**src/rtl/tw_mul_stage.sv**
```systemverilog
// -----------------------------------------------------------------------------
// tw_mul_stage
//   Twiddle-multiply stage of an NTT butterfly (modulus q = 3329).
//   Four-stage pipeline, one sample per cycle, no backpressure:
//     S1  register inputs
//     S2  p = v*w (or v itself in bypass)
//     S3  t = (p*5039) >> 24 (Barrett quotient estimate), carry p
//     S4  r = p - t*q, one conditional subtract of q -> v_out
//   u, sel and mul_en ride alongside in delay-matched registers.
//
// Ports
//   clk        rising-edge clock
//   rst        synchronous active-high reset, clears every pipeline register
//   flush      synchronous clear of all stage valids (data left untouched)
//   in_valid   qualifies u_in, v_in, w_in, mul_en, sel_in
//   mul_en     1: v_out = v_in*w_in mod q, 0: v_out = v_in unchanged
//   sel_in     butterfly control tag carried with the data
//   u_in       upper operand, delay-matched only
//   v_in       lower operand (multiplicand)
//   w_in       twiddle factor
//   out_valid  qualifies u_out, v_out, sel_out (latency 4 cycles)
//   u_out      delayed u_in
//   v_out      reduced product or bypassed v_in
//   sel_out    delayed sel_in
// -----------------------------------------------------------------------------
module tw_mul_stage #(
  parameter int data_width = 12
) (
  input  logic                  clk,
  input  logic                  rst,
  input  logic                  flush,
  input  logic                  in_valid,
  input  logic                  mul_en,
  input  logic                  sel_in,
  input  logic [data_width-1:0] u_in,
  input  logic [data_width-1:0] v_in,
  input  logic [data_width-1:0] w_in,
  output logic                  out_valid,
  output logic [data_width-1:0] u_out,
  output logic [data_width-1:0] v_out,
  output logic                  sel_out
);

  localparam int p_w       = 2 * data_width;  // full product width
  localparam int r_w       = data_width + 1;  // Barrett remainder width, r < 2q
  localparam int q         = 3329;
  localparam int barrett_m = 5039;            // floor(2^24 / q)

  // S1
  logic                  s1_valid, s1_en, s1_sel;
  logic [data_width-1:0] s1_u, s1_v, s1_w;
  // S2
  logic                  s2_valid, s2_en, s2_sel;
  logic [data_width-1:0] s2_u;
  logic [p_w-1:0]        s2_p;
  // S3: only the low r_w bits of p matter from here on, because the true
  // remainder p - t*q fits in r_w bits and modular subtraction in that
  // width is exact. The bypass value also lives in those low bits.
  logic                  s3_valid, s3_en, s3_sel;
  logic [data_width-1:0] s3_u;
  logic [r_w-1:0]        s3_p;
  logic [r_w-1:0]        s3_t;

  logic [r_w-1:0]        t_next;
  logic [r_w-1:0]        r_raw;
  logic [data_width-1:0] v_red;
  logic [data_width-1:0] v_next;

  // NOTE: every signal written in always_comb gets a default first, so no
  // path can leave it unassigned and infer a latch.
  always_comb begin
    t_next = '0;
    r_raw  = '0;
    v_red  = '0;
    v_next = '0;
    // Quotient estimate; at most 1 below the true quotient, so r < 2q.
    t_next = r_w'((s2_p * (p_w + r_w)'(barrett_m)) >> p_w);
    r_raw  = s3_p - r_w'(s3_t * r_w'(q));
    v_red  = (r_raw >= r_w'(q)) ? data_width'(r_raw - r_w'(q)) : r_raw[data_width-1:0];
    v_next = s3_en ? v_red : s3_p[data_width-1:0];
  end

  // NOTE: sequential state uses non-blocking assignments only, so every
  // stage samples the previous stage's value from before this edge.
  always_ff @(posedge clk) begin
    if (rst) begin
      // NOTE: data registers are cleared along with the valids so the
      // outputs read 0 after reset, not just out_valid.
      s1_valid  <= 1'b0; s1_en <= 1'b0; s1_sel <= 1'b0;
      s1_u      <= '0;   s1_v  <= '0;   s1_w   <= '0;
      s2_valid  <= 1'b0; s2_en <= 1'b0; s2_sel <= 1'b0;
      s2_u      <= '0;   s2_p  <= '0;
      s3_valid  <= 1'b0; s3_en <= 1'b0; s3_sel <= 1'b0;
      s3_u      <= '0;   s3_p  <= '0;   s3_t   <= '0;
      out_valid <= 1'b0;
      u_out     <= '0;
      v_out     <= '0;
      sel_out   <= 1'b0;
    end else begin
      // Data path loads every cycle; only the valid chain is qualified.
      s1_u   <= u_in;
      s1_v   <= v_in;
      s1_w   <= w_in;
      s1_en  <= mul_en;
      s1_sel <= sel_in;

      s2_u   <= s1_u;
      s2_en  <= s1_en;
      s2_sel <= s1_sel;
      s2_p   <= s1_en ? p_w'(s1_v) * p_w'(s1_w) : p_w'(s1_v);

      s3_u   <= s2_u;
      s3_en  <= s2_en;
      s3_sel <= s2_sel;
      s3_p   <= s2_p[r_w-1:0];
      s3_t   <= t_next;

      u_out   <= s3_u;
      v_out   <= v_next;
      sel_out <= s3_sel;

      // Flush wins over in_valid: a coincident sample is dropped.
      s1_valid  <= in_valid & ~flush;
      s2_valid  <= s1_valid & ~flush;
      s3_valid  <= s2_valid & ~flush;
      out_valid <= s3_valid & ~flush;
    end
  end

endmodule

```
**config.mk**
```make
export PLATFORM = ihp-sg13g2
export DESIGN_NAME = tw_mul_stage
export DESIGN_NICKNAME = d
export VERILOG_FILES = /design/src/rtl/tw_mul_stage.sv
export SDC_FILE = /design/constraint.sdc
export NUM_CORES = 1
export LEC_CHECK = 0
export BUFFER_PORTS_ARGS = -buffer_cell sg13g2_buf_2
export CORE_ASPECT_RATIO = 1.4
export CORE_UTILIZATION = 60
export DETAILED_ROUTE_END_ITERATION = 12
export GPL_TIMING_DRIVEN = 0
export HOLD_SLACK_MARGIN = 0.06
export PLACE_DENSITY = 0.79
export SYNTH_ARGS = -nofsm -noshare
export SYNTH_HDL_FRONTEND = slang
export SYNTH_SLANG_ARGS = --single-unit
```
**constraint.sdc**
```tcl
create_clock -name clk -period 6.6 [get_ports clk]
set_input_delay 1.65 -clock clk [delete_from_list [all_inputs] [get_ports clk]]
set_output_delay 1.65 -clock clk [all_outputs]
set_load 0.01 [all_outputs]
```
==> results of run 1 <==
registers in the layout, summed over array words and instances (netlist names), 12 cells and up:
register	count
u_out	12
s3_t	13
s3_u	12
s1_v	12
s2_p	24
s2_u	12
v_out	12
s1_w	12
s1_u	12
s3_p	13
cells in the mapped netlist (77+ instances only):
master and number:
sg13g2_inv_1 116, sg13g2_a21oi_1 270, sg13g2_dfrbpq_1 145, sg13g2_buf_2 77, sg13g2_a22oi_1 88, sg13g2_buf_1 173
sg13g2_and2_1 79, sg13g2_xor2_1 143, sg13g2_nor2b_1 159, sg13g2_xnor2_1 373, sg13g2_nand2_1 404, sg13g2_nor2_1 311
sg13g2_o21ai_1 320
cells by family after synthesis:
family,share of synthesized area [%]
AND/OR/NAND/NOR,28.79
AO/OA/AOI/OAI,21.51
XOR/XNOR,19.37
buffers and inverters,10.75
flip-flops,18.37
multiplexers,1.187
other,0.01877
path summary, 6_finish.rpt:
path / to / slack, ns / cells past startpoint / start
setup / recovery: s3_t[9]$_SDFF_PP0_ / 1.90 / 28 / s2_p[10]$_SDFF_PP0_
hold / removal: s3_u[0]$_SDFF_PP0_ / 0.25 / 1 / s2_u[0]$_SDFF_PP0_
setup reg to reg: s3_t[9]$_SDFF_PP0_ / 1.90 / 28 / s2_p[10]$_SDFF_PP0_
hold reg to reg: s3_u[0]$_SDFF_PP0_ / 0.25 / 1 / s2_u[0]$_SDFF_PP0_
cell usage in the layout, fill, tap and decap left out, types with 11 or more instances in the layout:
cell type	n
sg13g2_a21o_1	61
sg13g2_a21oi_1	270
sg13g2_a221oi_1	76
sg13g2_a22oi_1	88
sg13g2_and2_1	79
sg13g2_buf_1	345
sg13g2_buf_16	57
sg13g2_buf_2	143
sg13g2_buf_4	21
sg13g2_buf_8	37
sg13g2_dfrbpq_1	145
sg13g2_inv_1	131
sg13g2_mux2_1	22
sg13g2_nand2_1	404
sg13g2_nand2_2	11
sg13g2_nand2b_1	76
sg13g2_nand3_1	59
sg13g2_nand3b_1	23
sg13g2_nand4_1	32
sg13g2_nor2_1	311
sg13g2_nor2b_1	159
sg13g2_nor3_1	56
sg13g2_nor4_1	11
sg13g2_o21ai_1	320
sg13g2_or2_1	72
sg13g2_or3_1	13
sg13g2_tiehi	145
sg13g2_xnor2_1	373
sg13g2_xor2_1	143
through the flow:
step                      power, mW  instance area, um2  cells  utilization, %
after floorplan               2.521               39710   3423               -
after global placement        2.764               40310   3489           63.05
after detailed placement      2.853               41550   3660           64.99
after CTS                     4.345               43850   3724           68.59
after global routing          4.566               43860   3725           68.60
final                         4.365               43860   3725           68.60
power by group:
group	total [mW]	internal (mW)	switching, mW
clock	1.48	1.08	0.397
sequential	1.25	1.24	0.00893
combinational	1.64	0.670	0.966
total	4.37	2.99	1.37
metal layers:
layer | global-route usage (%) | routed length, um
Metal5 | 0 | 196
Metal4 | 4.229 | 16600
Metal3 | 17.15 | 31500
Metal2 | 39.94 | 46450
final cells by class:
| type | count | area, um2 |
|---|---|---|
| clock inverter | 15 | 81.65 |
| multi-input combinational | 2697 | 27400 |
| inverter | 120 | 660.4 |
| timing repair buffer | 238 | 1847 |
| fill | 3318 | 20070 |
| clock buffer | 49 | 2223 |
| sequential | 145 | 7103 |
| buffer | 316 | 3495 |
| tie | 145 | 1052 |
==> flow_summary.ini, run 1 <==
[synth]
synth_seq_cells = 145
post_synth.cell_area_avg_um2 = 11.79
netlist_top_cells_area = sg13g2_dfrbpq_1 18%, sg13g2_xnor2_1 14%, sg13g2_nand2_1 7.6%
synth_instances = 3279
synth_area_leader_cell = sg13g2_dfrbpq_1
synth_area_um2 = 38660
ys_dominant_reg_cell = sg13g2_dfrbpq_1
synth-seq-area-share_pct = 18.37
yosys_warnings = 1
synth_cell_type_count = 39
synth_top_area_share_pct = 18.37

[sta]
timing.setup.tns_ns = 0
final.setup_skew_ns = 0.01131
min_period_ns = 4.699
worst-slew-pin-transition_ns = 0.5943
post-route-period-util_pct = 71.20
hold_ws_ns = 0.2548
layout_setup_ws_ns = 1.901
setup_viol = 0
grt_setup_unrepaired = no
maxClockFrequency_mhz = 212.8
timing.max_slew.rel_slack_pct = 76.30
finalMaxSlewViolations = 0
timing.final.hold_violations = 0
fanout_violations = 1

[critical_path]
critPathTopFamily = buffers and inverters
worstSetupStartpointType = flip-flop
buffering_stage_count_on_the_worst_path_with_inverters_included = 10
critical_path.max_stage_delay_ns = 0.24
cp_data_required_time_ns = 6.69
worst_setup_ep_type = flip-flop
worst_path_max_delay_cell = sg13g2_a221oi_1
critical_path.most_common_cell = sg13g2_buf_1
arrival_ns = 4.79
critical_path.max_fanout = 8
setup.worst_path.class = flip-flop to flip-flop

[die]
fp.dieArea_um2 = 83680
dieHeight_um = 335.4
fp.dieW_um = 249.5
top_level_ports = 68
core.rowCount = 79
initial_utilization_pct = 60.48
core_um2 = 63930
n_tap_cell = 0

[clock_network]
cts_post_setup_buffers_inserted = 0
root_buffer = sg13g2_buf_16
cts_resized = 0
cts_made_buffers = 49
worst_skew_pair.late_latency_ns = 0.29
cts_hold_buf = 0
clock_sink_count = 145
clockBufferDepth = 3
cts.htree.levels = 5
clock_tree_from_tritoncts = done
clkSlewWorstSetupHoldPaths_ns = 0.02

[routing]
post_drt_wl_per_cell_um = 25.43
drtIter0Drc = 2397
routed-via-count = 24453
routed_via_density = 6.565
drc = 0
postRouteWirelength_um = 94740
drt_pre_antenna_iters = 5
antenna_violating_nets_post_route = 0

[power]
power.static_leakage_nw = 1512
worst_ir_drop_vdd_v = 0.003570
p_per_area_nw_per_um2 = 99.53

[place]
placement.setup.worst_slack_ns = 1.968
gp_congestion = 0.5418
hpwlAfterDp_um = 76680
port_buffers = 66

[run_status]
status = complete, but fails checks
failed_checks = fanout limit

[finish]
n_antenna_cell = 0
fraction_of_final_layout_cells_sized_beyond_drive_strength_1_pct = 7.866
area_growth_pct = 13.44
final_nets = 3754

[grt]
grtUsageTotal_pct = 14.64
globalRouteOverflowTotal = 0
wire_length_of_the_first_global_routing_pass_um = 145700
vias_in_the_first_global_route = 21803
grt_start_max_net_pins = 17
grt_antenna_before_repair = 0

[worst_hold_path]
worstHoldPathType = flip-flop to flip-flop

[run]
cap_viol_max_count = 0
Power figures use the tool's default switching activity.
==> run 2, diff against run 1 <==
Clock period 6.6 ns to 4.9 ns, I/O delays scaled along.
==> run 2 against run 1 <==
Compared with the run above:
- the flow still finishes with violations (fanout limit)
- fmax up 1.9%
- critical path type unchanged
- final area hardly changed
- sequential cell count did not move
- clock power rose by 34%
- highest routed layer unchanged
==> flow_summary.ini, run 2 (synthesis gave the netlist of run 1 again) <==
[worst_hold_path]
whs_path_depth = 1
endpoint_of_the_worst_hold_timing_path = s3_u[0]$_SDFF_PP0_
holdCritStartpoint = s2_u[0]$_SDFF_PP0_
worstHoldPathType = flip-flop to flip-flop

[clock_network]
root_buffer = sg13g2_buf_16
cts.htree.levels = 5
clock_tree_from_tritoncts = done
worst_skew_pair.late_latency_ns = 0.29
cts_made_buffers = 49
clkSlewWorstSetupHoldPaths_ns = 0.02
cts_hold_buf = 0
clockBufferDepth = 3
clock_sink_count = 145

[finish]
multi_input_comb_area_um2 = 27400
layout.cells.non_filler = 3725
largestRegisters = s2_p (24), s3_p (13), s3_t (13)
flip_flop_count_of_the_largest_register_all_copies_and_words_added = 24
regMostFlops = s2_p
n_antenna_cell = 0
area_growth_pct = 13.46
layout.filler_cells = 3315
fraction_of_final_layout_cells_sized_beyond_drive_strength_1_pct = 7.919
area.sequential_um2 = 7103
final_common_cell = sg13g2_nand2_1
final_nets = 3754
layout_common_cells = 404 x sg13g2_nand2_1, 373 x sg13g2_xnor2_1, 345 x sg13g2_buf_1
final_instance_area_um2 = 43870

[critical_path]
worst_setup_ep_type = flip-flop
crit-reg2reg-capture = s3_t[9]$_SDFF_PP0_
critical_path.max_fanout = 8
crit_start = s2_p[10]$_SDFF_PP0_
worstSetupStartpointType = flip-flop
critical_path.max_stage_delay_ns = 0.25
setup.worst_path.class = flip-flop to flip-flop
critical_path.most_common_cell = sg13g2_buf_1
arrival_ns = 4.72
worst_path_max_delay_cell = sg13g2_a221oi_1
worst_r2r_startpoint = s2_p[10]$_SDFF_PP0_
worst-r2r-cell-count = 28
cp_data_required_time_ns = 5.01
r2r_setup_slack_ns = 0.29

[run_status]
failed_checks = fanout limit
status = complete, but fails checks

[sta]
min_period_ns = 4.611
post-route-period-util_pct = 94.11
finalMaxSlewViolations = 0
timing.final.hold_violations = 0
grt_setup_unrepaired = no
worst-slew-pin-transition_ns = 0.5910
final.setup_skew_ns = 0.01105
timing.setup.tns_ns = 0
layout_setup_ws_ns = 0.2887
timing.max_slew.rel_slack_pct = 76.43
fanout_violations = 1
maxClockFrequency_mhz = 216.9
setup_viol = 0

[grt]
grtUsageTotal_pct = 14.64
grt_start_max_net_pins = 17
wire_length_of_the_first_global_routing_pass_um = 145700
globalRouteOverflowTotal = 0
grt_antenna_before_repair = 0
vias_in_the_first_global_route = 21803

[place]
placement.setup.worst_slack_ns = 0.2676
gp_congestion = 0.5418
port_buffers = 66
placed_cells_incl_taps = 3660
hpwlAfterDp_um = 76680
placed_area_um2 = 41550

[routing]
postRouteWirelength_um = 94810
antenna_violating_nets_post_route = 0
drc = 0
drt_pre_antenna_iters = 5
drtIter0Drc = 2450
routed_via_density = 6.569
routed-via-count = 24468
post_drt_wl_per_cell_um = 25.45

[die]
fp.dieW_um = 249.5
core.rowCount = 79
initial_utilization_pct = 60.48
dieHeight_um = 335.4
n_tap_cell = 0
fp.dieArea_um2 = 83680
top_level_ports = 68
core_um2 = 63930

[power]
p_per_area_nw_per_um2 = 134.1
power.static_leakage_nw = 1513
finalPower_mw = 5.881
worst_ir_drop_vdd_v = 0.004808

[run]
cap_viol_max_count = 0
[run 2: area by class of cell]
cell class | instances | area share [%]
multi-input cells | 2697 | 62.47
flip-flops and latches | 145 | 16.19
plain buffers | 316 | 7.966
clock buffers | 49 | 5.067
repair buffers | 238 | 4.211
tie cells | 145 | 2.399
inverters | 120 | 1.506
clock inverters | 15 | 0.1861
[run 2: timing repair]
item,CTS,global route
gates resized for setup,0,2
setup buffers,0,0
setup endpoints to repair,0,2
[run 2: layer usage]
metal | track usage, % | vias to the layer above | wire (um)
Metal5 | 0 | - | 184
Metal4 | 4.229 | 43 | 16410
Metal3 | 17.15 | 1824 | 31600
Metal2 | 39.94 | 10872 | 46610
Metal1 | - | 11729 | -
[run 2: worst max-delay path by stage]
stage | to | slack, ns
after floorplan | s2_p[22]$_SDFF_PP0_ | 1.91
after global routing | s3_t[9]$_SDFF_PP0_ | 0.03
after CTS | s3_t[9]$_SDFF_PP0_ | 0.26
after detailed placement | s3_t[9]$_SDFF_PP0_ | 0.27
after global placement | s3_t[9]$_SDFF_PP0_ | 0.87
final | s3_t[9]$_SDFF_PP0_ | 0.29
[run 2: through the flow]
step / utilization [%] / hold slack (ns)
floorplan: - / 0.2440
global placement: 63.05 / 0.2471
detailed placement: 64.99 / 0.2484
CTS: 68.59 / 0.2519
global route: 68.62 / 0.2532
finish: 68.62 / 0.2547
[run 2: power by group]
part	switching (mW)	total, mW	internal [mW]
clock network	0.534	1.99	1.46
logic	1.30	2.21	0.903
registers	0.0120	1.68	1.67
total	1.85	5.88	4.03
[run 2: worst max-delay path: cells and delay by family, from the launching register on]
kind / cells / cell delay, ns
buf+inv: 10 / 1.67
simple gates: 5 / 0.65
flops: 1 / 0.16
compound gates: 11 / 1.65
xor+xnor: 2 / 0.30
